--- src/rtl/alu_pkg.sv ---
// alu_pkg: shared ALU constants and the issue-stage state type.
package alu_pkg;
    localparam int ALU_WIDTH = 4;
    typedef enum logic [1:0] {IDLE, EVAL, DONE} mod_state_t;
endpackage

--- src/rtl/mod_issue_stage_if.sv ---
// mod_issue_stage_if: operand/result valid-ready handshakes plus the op counter.
//   master: drives in_valid/in_a/in_b/out_ready; slave: drives in_ready/out_valid/out_r/out_err/op_count.
interface mod_issue_stage_if import alu_pkg::*; #(
    parameter int WIDTH   = ALU_WIDTH,
    parameter int COUNT_W = 8
);
    logic               in_valid;
    logic               in_ready;
    logic [WIDTH-1:0]   in_a;
    logic [WIDTH-1:0]   in_b;
    logic               out_valid;
    logic               out_ready;
    logic [WIDTH-1:0]   out_r;
    logic               out_err;
    logic [COUNT_W-1:0] op_count;
    modport master (
        output in_valid, in_a, in_b, out_ready,
        input  in_ready, out_valid, out_r, out_err, op_count
    );
    modport slave (
        input  in_valid, in_a, in_b, out_ready,
        output in_ready, out_valid, out_r, out_err, op_count
    );
endinterface

--- src/rtl/modulus4.sv ---
// modulus4: combinational remainder r = a mod b (r = 0 when b = 0).
//   a, b: operands; r: remainder.
module modulus4 import alu_pkg::*; (
    input  logic [ALU_WIDTH-1:0] a,
    input  logic [ALU_WIDTH-1:0] b,
    output logic [ALU_WIDTH-1:0] r
);
    assign r = (b == '0) ? '0 : a % b;
endmodule

--- src/rtl/mod_issue_stage.sv ---
// mod_issue_stage: registered issue/capture stage around modulus4.
//   clk, rst: clock and sync active-high reset; bus: slave side of the operand/result handshakes.
module mod_issue_stage import alu_pkg::*; #(
    parameter int WIDTH   = ALU_WIDTH,
    parameter int COUNT_W = 8
) (
    input logic              clk,
    input logic              rst,
    mod_issue_stage_if.slave bus
);
    mod_state_t         state_q, state_d;
    logic [WIDTH-1:0]   a_q, b_q, r_q, m_r;
    logic               err_q, in_ready, out_valid, in_fire, out_fire;
    logic [COUNT_W-1:0] cnt_q;

    modulus4 u_mod (.a(a_q), .b(b_q), .r(m_r));

    // in_ready in DONE is a pass-through of out_ready so a new pair can issue on the retiring edge.
    always_comb begin
        state_d   = state_q;
        in_ready  = 1'b0;
        out_valid = 1'b0;
        case (state_q)
            IDLE: begin
                in_ready = !rst;
                state_d  = (bus.in_valid && !rst) ? EVAL : IDLE;
            end
            EVAL: state_d = DONE;
            DONE: begin
                out_valid = 1'b1;
                in_ready  = bus.out_ready && !rst;
                state_d   = !bus.out_ready ? DONE : (bus.in_valid ? EVAL : IDLE);
            end
            default: state_d = IDLE;
        endcase
    end

    assign in_fire  = bus.in_valid && in_ready;
    assign out_fire = out_valid && bus.out_ready;

    always_ff @(posedge clk) begin
        if (rst) begin
            state_q <= IDLE;
            a_q     <= '0;
            b_q     <= '0;
            r_q     <= '0;
            err_q   <= 1'b0;
            cnt_q   <= '0;
        end else begin
            state_q <= state_d;
            if (in_fire) begin
                a_q <= bus.in_a;
                b_q <= bus.in_b;
            end
            if (state_q == EVAL) begin
                r_q   <= (b_q == '0) ? '0 : m_r;
                err_q <= (b_q == '0);
            end
            if (out_fire) cnt_q <= cnt_q + COUNT_W'(1);
        end
    end

    assign bus.in_ready  = in_ready;
    assign bus.out_valid = out_valid;
    assign bus.out_r     = r_q;
    assign bus.out_err   = err_q;
    assign bus.op_count  = cnt_q;
endmodule

--- src/flat_wrapper.sv ---
// flat-port wrapper written by rule: the top's interface ports become plain ports
module mod_issue_stage_flat import alu_pkg::*;
#(
    parameter int WIDTH   = ALU_WIDTH,
    parameter int COUNT_W = 8
)
  (clk, rst, bus_in_valid, bus_in_a, bus_in_b, bus_out_ready, bus_in_ready, bus_out_valid, bus_out_r, bus_out_err, bus_op_count);
  mod_issue_stage_if #(.WIDTH(WIDTH), .COUNT_W(COUNT_W)) bus_i ();
  input logic clk;
  input logic rst;
  input wire logic [$bits(bus_i.in_valid)-1:0] bus_in_valid;
  input wire logic [$bits(bus_i.in_a)-1:0] bus_in_a;
  input wire logic [$bits(bus_i.in_b)-1:0] bus_in_b;
  input wire logic [$bits(bus_i.out_ready)-1:0] bus_out_ready;
  output wire logic [$bits(bus_i.in_ready)-1:0] bus_in_ready;
  output wire logic [$bits(bus_i.out_valid)-1:0] bus_out_valid;
  output wire logic [$bits(bus_i.out_r)-1:0] bus_out_r;
  output wire logic [$bits(bus_i.out_err)-1:0] bus_out_err;
  output wire logic [$bits(bus_i.op_count)-1:0] bus_op_count;
  assign bus_i.in_valid = bus_in_valid;
  assign bus_i.in_a = bus_in_a;
  assign bus_i.in_b = bus_in_b;
  assign bus_i.out_ready = bus_out_ready;
  assign bus_in_ready = bus_i.in_ready;
  assign bus_out_valid = bus_i.out_valid;
  assign bus_out_r = bus_i.out_r;
  assign bus_out_err = bus_i.out_err;
  assign bus_op_count = bus_i.op_count;
  mod_issue_stage #(.WIDTH(WIDTH), .COUNT_W(COUNT_W)) u_core (.clk(clk), .rst(rst), .bus(bus_i));
endmodule
--- config.mk ---
export PLATFORM = ihp-sg13g2
export DESIGN_NAME = mod_issue_stage_flat
export DESIGN_NICKNAME = d
export VERILOG_FILES = /design/src/rtl/alu_pkg.sv /design/src/rtl/mod_issue_stage_if.sv /design/src/rtl/modulus4.sv /design/src/rtl/mod_issue_stage.sv /design/src/flat_wrapper.sv
export SDC_FILE = /design/constraint.sdc
export NUM_CORES = 1
export LEC_CHECK = 0
export BUFFER_PORTS_ARGS = -buffer_cell sg13g2_buf_2
export CORE_MARGIN = 20
export CORE_UTILIZATION = 55
export CTS_BUF_LIST = sg13g2_buf_4 sg13g2_buf_8
export CTS_CLUSTER_DIAMETER = 80
export DETAILED_ROUTE_END_ITERATION = 12
export GPL_ROUTABILITY_DRIVEN = 1
export GPL_TIMING_DRIVEN = 0
export PLACE_DENSITY = 0.79
export SETUP_SLACK_MARGIN = 0.4
export SYNTH_ARGS = -nofsm -noshare
export SYNTH_HDL_FRONTEND = slang
export SYNTH_SLANG_ARGS = --single-unit
export TNS_END_PERCENT = 5
--- constraint.sdc ---
create_clock -name clk -period 1.8 [get_ports clk]
set_input_delay 0.45 -clock clk [delete_from_list [all_inputs] [get_ports clk]]
set_output_delay 0.45 -clock clk [all_outputs]
set_load 0.005 [all_outputs]
==> key figures, run 1 <==
Run status
  – Outcome: complete, no violations

Synth
  – Seq/Total Area, Yosys: about 40%
  – Xor/xnor cell area share of the yosys netlist: under 10%
  – Post-synthesis compound-gate area fraction: between 10% and 20%
  – Post-synthesis mux area share: less than 1%
  – Seq cells post-synth: 23
  – Mapped cell area: 2740 sq um
  – Netlist cell types: 34
  – Yosys warns: 1
  – Post-synth top flop: dfrbpq_1
  – Mean area per synthesized cell: about 14 sq um
  – Largest family of logic cells by synthesized area: simple AND/OR/NAND/NOR gates
  – Post-Syn Instances: 191
  – Post-synthesis simple-gate area fraction: 34.8%

Floorplanning
  – Core Box Area: 4500 sq um
  – FP Rows: 17
  – Tapcell Cnt: 0
  – I/O pin cnt: 27
  – Die footprint: 12200 sq um
  – Initial core utilization: approximately three fifths
  – Die Wd: ~110 microns
  – Die Span Y: 111 microns

Worst setup path
  – Slowest cell delay on critical path: about 200 ps
  – Crit Path Class: reg -> reg
  – Crit path DAT: roughly 1600 ps
  – Worst setup EP type: register
  – CP required: around 1900 ps
  – Crit-path cells: buf_8 -> buf_16 -> nor2b_2 -> buf_2 -> and2_1 -> nor3_1 -> a21oi_2 -> a221oi_1 -> nor4_2 -> buf_2 -> or3_1 -> nand3_1
  – CP max FO: 7
  – Worst path most repeated cell: buf_2
  – Worst path slowest cell: dfrbpq_2
  – Critical path buffer and inverter count: 4
  – CP Launch Type: register
  – R2r setup slk: around 260 ps
  – CP delay by family, top: simple AND/OR/NAND/NOR gates

Drt
  – Drt pass-1 iters: 4
  – Metal2 Routed Length: 3200 microns
  – Avg WL per Cell: 22.2 microns
  – Detailed-route vias per instance: 5.83
  – DR iter-0 viols: approximately 130
  – Residual DRC count: 0
  – Metal3 Wirelength: 2490 microns
  – Via count: 1608
  – WL Metal4: 425 microns
  – Post-route ant nets: 0
  – Drt total wl: 6120 microns

Clock network
  – Clk buf depth: 2
  – Clock sinks: 23
  – Clock latency on the worst-skew pair: 190 ps
  – CTS Buf Count: 5
  – CTS H-tree lvls: 2
  – Hold_buf cts: 0
  – CTS Root Buffer Type: buf_4
  – Clock transition at path regs: around 50 ps
  – CTS tree: built

Finish
  – Antenna cells: 0
  – Share of layout cells above drive strength 1: between 20% and 30%
  – Fin nets: slightly below 300
  – Fin util: between 70% and 80%
  – Leading cell type in the layout, fill and taps excluded: buf_2
  – Cell Count, Final, Fillers Out: between 200 and 300
  – Fillers: around 190
  – Design area: 3560 sq um
  – Leading cell types in the layout, fill and taps excluded: buf_2 (33), nand2_1 (28), buf_1 (23), tiehi (23)
  – Area Overhead vs Synth: 30.0%

STA
  – Hold WS: 297 ps
  – Max-fanout violation count: 0
  – Worst Tran Pin Value: between 200 and 300 ps
  – RSZ-0062 raised after global routing: yes
  – Clock skew: between 7 and 8 ps
  – Rel. slew slack: 89.1%
  – Fmax: approximately 0.65 GHz
  – Final Critical Period: 1540 ps
  – Final Hold Fails: 0
  – Final setup vio count: 0
  – Slew Limit Fails: 0
  – Setup ws final: between 200 and 300 ps
  – Period utilization: 85.5%
  – Setup TNS: 0 ps

Place
  – Post-DP HPWL: 4360 microns
  – Pre-CTS WS: roughly 140 ps
  – Port-buffer cells: 26
  – Area post-placement: ~3200 sq um
  – Routability cong.: 0.509
  – Cells after DPL: about 250

GRT
  – Vias in the first global route: 1553
  – First-pass GRT wire length: 9510 microns
  – Largest net degree at the start of global routing: 9
  – Gr ovfl total: 0
  – Global-route usage over all layers: 6.89%
  – Initial antenna violation count: 0

Power
  – Total Power: ~1.1 mW
  – Lkg Pwr: slightly above 80 nW
  – VDD IR-drop max: between 2 and 3 mV
  – Power per cell area: between 300 and 400 nW/um^2

Worst hold path
  – Type of the most critical hold path: reg -> reg

Job
  – Max Cap Viol: 0
==> final timing paths <==
path / start / endpoint / depth (start not counted)
worst min register to register: u_core.bus.out_r[3]$_SDFFE_PP0P_ / u_core.bus.out_r[3]$_SDFFE_PP0P_ / 2
worst max-delay path: u_core.b_q[0]$_SDFFE_PP0P_ / u_core.bus.out_r[1]$_SDFFE_PP0P_ / 12
worst min-delay path: u_core.bus.out_r[3]$_SDFFE_PP0P_ / u_core.bus.out_r[3]$_SDFFE_PP0P_ / 2
worst max register to register: u_core.b_q[0]$_SDFFE_PP0P_ / u_core.bus.out_r[1]$_SDFFE_PP0P_ / 12
==> synth_stat cells (2+ instances only) <==
| library cell | instances | area, sq um |
|---|---|---|
| or4_1 | 3 | 43.5 |
| a22oi_1 | 2 | 21.7 |
| xor2_1 | 5 | 72.6 |
| nor3_1 | 8 | 72.6 |
| a21o_1 | 3 | 38.1 |
| inv_1 | 9 | 49.0 |
| nand2b_1 | 8 | 72.6 |
| a21oi_1 | 16 | 145 |
| nor2b_1 | 6 | 54.4 |
| dfrbpq_1 | 23 | 1130 |
| nor4_1 | 4 | 43.5 |
| buf_1 | 3 | 21.8 |
| or2_1 | 2 | 18.1 |
| nand4_1 | 3 | 32.7 |
| nor2b_2 | 3 | 38.1 |
| nand3b_1 | 4 | 50.8 |
| nand2_1 | 28 | 203 |
| nand3_1 | 8 | 72.6 |
| and2_1 | 2 | 18.1 |
| o21ai_1 | 8 | 72.6 |
| a221oi_1 | 6 | 87.1 |
| or3_1 | 2 | 25.4 |
| nor2_1 | 20 | 145 |
| xnor2_1 | 4 | 58.1 |
| and3_1 | 2 | 25.4 |
==> flip-flops by register name (all words and copies together) (netlist names) <==
name and count:
u_core.bus.out_err 1, u_core.state_q 2, u_core.b_q 4, u_core.a_q 4, u_core.bus.out_r 4, u_core.bus.op_count 8
==> cells by family (layout without fill, tap and decap cells) <==
| logic type | Yosys count | after routing |
|---|---|---|
| other | 1 | 23 |
| muxes | 1 | 1 |
| and+or+nand+nor | 105 | 105 |
| buffers and inverters | 16 | 79 |
| xor gates and xnor gates | 9 | 9 |
| AOI/OAI and AO/OA | 36 | 36 |
| DFF | 23 | 23 |
==> final cells by class <==
type                            instances  area, sq um  share of cell area (%)
Inverter                               10         58.1                    1.63
Timing Repair Buffer                   57          548                    15.4
Buffer                                  6         68.9                    1.94
Multi-Input combinational cell        151         1510                    42.3
Clock inverter                          1         5.44                   0.153
Tie cell                               23          167                    4.69
Clock buffer                            5         72.6                    2.04
Sequential cell                        23         1130                    31.8
==> worst reg2reg max path: stages, from the launching register on <==
cell and delay, ps:
dfrbpq_2 200, buf_8 80, buf_16 70, nor2b_2 90
buf_2 100, and2_1 80, nor3_1 160, a21oi_2 120
a221oi_1 150, nor4_2 90, buf_2 110, or3_1 130
nand3_1 30
==> per-layer routing <==
metal / GRT usage (%) / vias up / share of wire, %
Metal1: - / 833 / -
Metal2: 18.1 / 688 / 52
Metal3: 10.2 / 87 / 41
Metal4: 0.313 / 0 / 6.9
Metal5: 0 / - / 0
==> where the power goes <==
group          switching, mW  internal, mW
clock network          0.111         0.104
logic                 0.0839        0.0660
registers            0.00765         0.708
total                  0.202         0.878
==> repair_timing <==
action,in CTS,in global routing
pin swaps,11,9
setup buffers,14,7
resized for setup,19,7
endpoints found under the setup margin,4,7
Power figures use the tool's default switching activity.
==> run 2: changes to the inputs <==
--- a/config.mk
+++ b/config.mk
@@ -5,15 +5,15 @@
 export SDC_FILE = /design/constraint.sdc
 export NUM_CORES = 1
 export LEC_CHECK = 0
-export BUFFER_PORTS_ARGS = -buffer_cell sg13g2_buf_2
 export CORE_MARGIN = 20
 export CORE_UTILIZATION = 55
 export CTS_BUF_LIST = sg13g2_buf_4 sg13g2_buf_8
 export CTS_CLUSTER_DIAMETER = 80
 export DETAILED_ROUTE_END_ITERATION = 12
+export DONT_BUFFER_PORTS = 1
 export GPL_ROUTABILITY_DRIVEN = 1
 export GPL_TIMING_DRIVEN = 0
-export PLACE_DENSITY = 0.79
+export PLACE_DENSITY = 0.72
 export SETUP_SLACK_MARGIN = 0.4
 export SYNTH_ARGS = -nofsm -noshare
 export SYNTH_HDL_FRONTEND = slang
==> run 2 against run 1 <==
Against the previous run: via count is 7.2% lower; clock power is 3% lower; sequential share of layout area is 3.3 points higher; largest cell class unchanged; sequential power hardly changed; critical path depth is 2 lower; first-iteration DRC count is 23% lower; global-route usage is 0.25 points lower; wire length is 11% lower; power is 3.1% lower.
==> key figures, run 2 (synthesis results as in run 1) <==
Power
  – Power per cell area: 325 nW/um^2
  – VDD IR-drop max: approximately 4.1 mV
  – Total Power: around 1.0 mW
  – Lkg Pwr: between 90 and 100 nW

STA
  – Final setup vio count: 0
  – Worst Tran Pin Value: 281 ps
  – Fmax: 0.634 GHz
  – Setup ws final: 223 ps
  – Setup TNS: 0 ps
  – Period utilization: 87.6%
  – Rel. slew slack: roughly nine tenths
  – Clock skew: about 1.9 ps
  – RSZ-0062 raised after global routing: yes
  – Final Critical Period: roughly 1600 ps
  – Hold WS: ~300 ps
  – Final Hold Fails: 0
  – Slew Limit Fails: 0
  – Max-fanout violation count: 0

Floorplanning
  – Initial core utilization: between 60 and 70%
  – Die Span Y: around 110 microns
  – I/O pin cnt: 27
  – Tapcell Cnt: 0
  – Die footprint: between 10000 and 15000 sq um
  – Die Wd: between 100 and 150 microns
  – FP Rows: 17
  – Core Box Area: between 4000 and 5000 sq um

Clock network
  – Clock latency on the worst-skew pair: approximately 190 ps
  – CTS H-tree lvls: 2
  – Clk buf depth: 2
  – CTS Root Buffer Type: buf_4
  – CTS tree: built
  – Clock sinks: 23
  – Clock transition at path regs: 40 ps
  – Hold_buf cts: 0
  – CTS Buf Count: 5

Drt
  – Drt total wl: about 5500 microns
  – Post-route ant nets: 0
  – Detailed-route vias per instance: 6.27
  – Drt pass-1 iters: 4
  – DR iter-0 viols: 103
  – Avg WL per Cell: around 23 microns
  – Via count: about 1500
  – Residual DRC count: 0

Place
  – Pre-CTS WS: ~74 ps
  – Cells after DPL: between 200 and 250
  – Post-DP HPWL: about 4400 microns
  – Routability cong.: about 0.52
  – Port-buffer cells: 0

Finish
  – Leading cell types in the layout, fill and taps excluded: nand2_1 (28), tiehi (23), dfrbpq_1 (20)
  – Antenna cells: 0
  – Fin nets: between 200 and 300
  – Fillers: around 210
  – Share of layout cells above drive strength 1: approximately 12%
  – Cell Count, Final, Fillers Out: about 240
  – Max reg flops: 8
  – Leading cell type in the layout, fill and taps excluded: nand2_1
  – Area Overhead vs Synth: 17.7%

GRT
  – Global-route usage over all layers: under 10%
  – Vias in the first global route: roughly 1500
  – Gr ovfl total: 0
  – Largest net degree at the start of global routing: 9
  – First-pass GRT wire length: slightly above 9000 microns
  – Initial antenna violation count: 0

Worst setup path
  – Crit path DAT: about 1600 ps
  – CP max FO: 7
  – Worst setup EP type: register
  – R2r setup slk: roughly 220 ps
  – FF-to-FF Start: u_core.b_q[0]$_SDFFE_PP0P_
  – Worst R2R End: u_core.bus.out_r[0]$_SDFFE_PP0P_
  – Crit Path Class: reg -> reg
  – CP Launch Type: register
  – CP required: between 1500 and 2000 ps
  – Worst Reg-to-Reg Cells: 10

Worst hold path
  – HP Start: u_core.bus.out_r[3]$_SDFFE_PP0P_
  – Type of the most critical hold path: reg -> reg
  – Worst Hold Path Cells: 2
  – Hold Path End: u_core.bus.out_r[3]$_SDFFE_PP0P_

Job
  – Max Cap Viol: 0

Run status
  – Outcome: complete, no violations
[run 2: per-layer routing]
metal	track usage, %	share of wire, %	wire length, microns	vias up
Metal1	-	-	-	758
Metal2	17.3	52	2820	678
Metal3	10.2	45	2460	53
Metal4	0	3.3	179	4
Metal5	0	0.20	11	-
[run 2: metrics by stage]
step	instance area (sq um)	utilization, %
floorplan	2900	-
global placement	2900	64.4
detailed placement	2970	66.0
CTS	3180	70.7
global route	3220	71.6
finish	3220	71.6
[run 2: final cells by class]
| class | count | area [sq um] | share of cell area (%) |
|---|---|---|---|
| buffer | 6 | 68.9 | 2.14 |
| clock buffer | 5 | 72.6 | 2.25 |
| clock inverter | 1 | 5.44 | 0.169 |
| inverter | 10 | 58.1 | 1.80 |
| multi-input combinational | 151 | 1530 | 47.3 |
| sequential | 23 | 1130 | 35.1 |
| tie | 23 | 167 | 5.18 |
| timing repair buffer | 19 | 194 | 6.02 |
[run 2: how the worst max path moves through the flow]
stage                          startpoint                               end  slack, ps
4_1_cts        u_core.b_q[0]$_SDFFE_PP0P_  u_core.bus.out_r[0]$_SDFFE_PP0P_        260
2_1_floorplan  u_core.b_q[0]$_SDFFE_PP0P_  u_core.bus.out_r[0]$_SDFFE_PP0P_        470
3_5_place_dp   u_core.b_q[0]$_SDFFE_PP0P_  u_core.bus.out_r[0]$_SDFFE_PP0P_         70
3_3_place_gp   u_core.b_q[3]$_SDFFE_PP0P_  u_core.bus.out_r[0]$_SDFFE_PP0P_        280
5_1_grt        u_core.b_q[0]$_SDFFE_PP0P_  u_core.bus.out_r[0]$_SDFFE_PP0P_        130
6_report       u_core.b_q[0]$_SDFFE_PP0P_  u_core.bus.out_r[0]$_SDFFE_PP0P_        220
[run 2: critical path: stages (launching register included)]
cell and delay [ps]:
dfrbpq_2 200, buf_8 80, buf_16 60, nor2b_2 150, nor4_2 70, or4_1 250
a21oi_2 100, a221oi_1 70, nor4_2 250, nand4_1 150, nand3_1 70
[run 2: power by group]
group / switching (mW) / internal (mW)
Clock: 0.104 / 0.104
Sequential: 0.00954 / 0.708
Combinational: 0.0733 / 0.0484
Total: 0.186 / 0.860
[run 2: repair_timing]
item,CTS,global route
setup buffers,7,2
pin swaps,7,5
hold endpoints to repair,0,0
gates resized for setup,17,3
endpoints found under the setup margin,6,8
==> run 3: changes to the inputs <==
--- a/config.mk
+++ b/config.mk
@@ -5,15 +5,16 @@
 export SDC_FILE = /design/constraint.sdc
 export NUM_CORES = 1
 export LEC_CHECK = 0
+export ABC_AREA = 1
 export CORE_MARGIN = 20
-export CORE_UTILIZATION = 55
+export CORE_UTILIZATION = 45
 export CTS_BUF_LIST = sg13g2_buf_4 sg13g2_buf_8
 export CTS_CLUSTER_DIAMETER = 80
 export DETAILED_ROUTE_END_ITERATION = 12
 export DONT_BUFFER_PORTS = 1
 export GPL_ROUTABILITY_DRIVEN = 1
 export GPL_TIMING_DRIVEN = 0
-export PLACE_DENSITY = 0.72
+export PLACE_DENSITY = 0.61
 export SETUP_SLACK_MARGIN = 0.4
 export SYNTH_ARGS = -nofsm -noshare
 export SYNTH_HDL_FRONTEND = slang
==> run 3 against run 2 <==
Against the previous run: wire length is 18% lower; final cell count is 5.5% lower; utilization is 13 points lower; die area is 5.4% higher; worst setup slack worse by 120 ps; worst hold slack better by 7.8 ps.
==> key figures, run 3 <==
Finish
  – Fin nets: 237
  – Register area: between 1000 and 1500 sq um
  – Multi-input logic area: around 1100 sq um
  – Leading cell types in the layout, fill and taps excluded: inv_1 (29), tiehi (23), buf_1 (22)
  – Antenna cells: 0
  – Leading cell type in the layout, fill and taps excluded: inv_1
  – Max reg flops: 8
  – Fin util: between 50% and 60%
  – Design area: roughly 2900 sq um
  – Share of layout cells above drive strength 1: 15.1%
  – Area Overhead vs Synth: 18.9%
  – Fillers: ~300

Synth
  – Top post-synthesis cells by area: dfrbpq_1 (46%), nand2_1 (6.3%), inv_1 (6.0%)
  – Seq/Total Area, Yosys: between 40% and 50%
  – Largest area contributor in the netlist: dfrbpq_1
  – Most common library cells after synthesis: inv_1 (27), dfrbpq_1 (23), nand2_1 (21)
  – Yosys warns: 1
  – Synth top area share: between 40 and 50%
  – Seq cells post-synth: 23
  – Most common cell in the netlist: inv_1
  – Post-Syn Instances: between 150 and 200
  – Post-synth top flop: dfrbpq_1
  – Netlist cell types: 25
  – Mapped cell area: approximately 2400 sq um
  – Mean area per synthesized cell: roughly 14 sq um

Floorplanning
  – Die Span Y: about 110 microns
  – Core Box Area: approximately 5000 sq um
  – Initial core utilization: 49.0%
  – Die footprint: 12900 sq um
  – Die Wd: between 100 and 150 microns
  – FP Rows: 18
  – Tapcell Cnt: 0
  – I/O pin cnt: 27

Drt
  – Detailed-route vias per instance: about 5.2
  – Drt pass-1 iters: 4
  – Drt total wl: around 4500 microns
  – Residual DRC count: 0
  – Avg WL per Cell: between 15 and 20 microns
  – Post-route ant nets: 0
  – DR iter-0 viols: 76
  – Via count: between 1000 and 1500

STA
  – Max-fanout violation count: 0
  – Clock skew: 5.88 ps
  – Setup ws final: around 110 ps
  – Final Critical Period: roughly 1700 ps
  – Worst Tran Pin Value: roughly 250 ps
  – Period utilization: 94.1%
  – Rel. slew slack: between 90% and 100%
  – Final setup vio count: 0
  – Setup TNS: 0 ps
  – Slew Limit Fails: 0
  – Final Hold Fails: 0
  – RSZ-0062 raised after global routing: yes
  – Fmax: 0.591 GHz

Run status
  – Outcome: complete, no violations

Worst setup path
  – Worst setup EP type: register
  – CP required: roughly 1900 ps
  – CP Launch Type: register
  – CP max FO: 5
  – Crit Path Class: reg -> reg
  – Crit path DAT: ~1800 ps

GRT
  – Initial antenna violation count: 0
  – First-pass GRT wire length: between 7000 and 8000 microns
  – Global-route usage over all layers: ~5.3%
  – Gr ovfl total: 0
  – Largest net degree at the start of global routing: 9
  – Vias in the first global route: approximately 1200

Job
  – Max Cap Viol: 0

Place
  – Port-buffer cells: 0
  – Area post-placement: roughly 2600 sq um
  – Pre-CTS WS: -0.0572 ps
  – Routability cong.: 0.493
  – Post-DP HPWL: around 3400 microns

Power
  – Lkg Pwr: about 140 nW
  – Total Power: roughly 1.1 mW
  – Power per cell area: between 300 and 400 nW/um^2
  – VDD IR-drop max: 2.71 mV

Clock network
  – CTS H-tree lvls: 2
  – CTS Root Buffer Type: buf_4
  – Clk buf depth: 2
  – Clock sinks: 23
  – Clock latency on the worst-skew pair: between 150 and 200 ps
  – CTS tree: built
  – CTS Buf Count: 5
  – Clock transition at path regs: 40 ps

Worst hold path
  – Type of the most critical hold path: in -> reg
==> run 3: cell types whose count changed in the layout (fill, tap and decap cells not counted), moves of 6 or more <==
cell      delta
a221oi_1     -6
inv_1       +20
nand2_1      -7
nand2_2      +7
nand2b_1     -7
==> run 3: stage by stage <==
| step | instances | hold WS [ps] |
|---|---|---|
| floorplan | 197 | 287 |
| global placement | 197 | 315 |
| detailed placement | 201 | 313 |
| CTS | 220 | 310 |
| global route | 225 | 304 |
| finish | 225 | 316 |
==> run 3: timing repair <==
| action | CTS | global route |
|---|---|---|
| pin swaps | 9 | 10 |
| cloned | 0 | 0 |
| gates resized for setup | 8 | 2 |
| hold buffers | 0 | 0 |
| setup endpoints to repair | 6 | 8 |
| setup buffers | 12 | 5 |
==> run 3: area by class of cell <==
| class | instances | share of cell area (%) |
|---|---|---|
| flip-flops and latches | 23 | 39.2 |
| plain buffers | 4 | 1.57 |
| clock inverters | 2 | 0.376 |
| tie cells | 23 | 5.77 |
| inverters | 28 | 5.33 |
| clock buffers | 5 | 2.51 |
| multi-input cells | 119 | 38.6 |
| repair buffers | 21 | 6.65 |
==> run 3: logic make-up (layout without fill, tap and decap cells) <==
logic type / count (synthesis) / count (layout) / share of synthesized area, %
AND/OR/NAND/NOR: 84 / 84 / 30.7
buffers and inverters: 32 / 60 / 8.20
AO/OA/AOI/OAI: 31 / 31 / 12.1
flip-flops: 23 / 23 / 46.3
XOR/XNOR: 4 / 4 / 2.39
other: 1 / 23 / 0.298
==> run 3: worst paths after layout <==
path / startpoint / end / slack [ps] / depth (start not counted)
worst max-delay path: u_core.b_q[0]$_SDFFE_PP0P_ / u_core.bus.out_r[0]$_SDFFE_PP0P_ / 110 / 16
worst min-delay path: rst / u_core.bus.op_count[3]$_SDFFE_PP0P_ / 320 / 1
worst max register to register: u_core.b_q[0]$_SDFFE_PP0P_ / u_core.bus.out_r[0]$_SDFFE_PP0P_ / 110 / 16
worst min register to register: u_core.bus.out_r[2]$_SDFFE_PP0P_ / u_core.bus.out_r[2]$_SDFFE_PP0P_ / 320 / 2
==> run 3: report_power, final <==
part	total [mW]	switching, mW	internal (mW)
Clock	0.210	0.105	0.106
Sequential	0.729	0.0114	0.718
Combinational	0.189	0.109	0.0795
==> run 3: layer usage <==
metal	GRT usage, %	vias to the layer above	wire (microns)
Metal3	7.73	16	1820
Metal1	-	660	-
Metal5	0	-	0
Metal2	14.3	505	2540
Metal4	0	0	96
==> run 3: worst max-delay path, cell delays in order, from the launching register on <==
cell      delay [ps]
dfrbpq_2         200
buf_8             80
buf_16            60
nand4_1          110
nand3_1          110
nor2b_2          140
nand2_2          100
nand2_2           60
nand2_1           50
o21ai_1           70
a22oi_1          130
buf_1            100
o21ai_1           60
nand2_2           80
nor2_1            80
nor2_1            50
a21oi_2           70
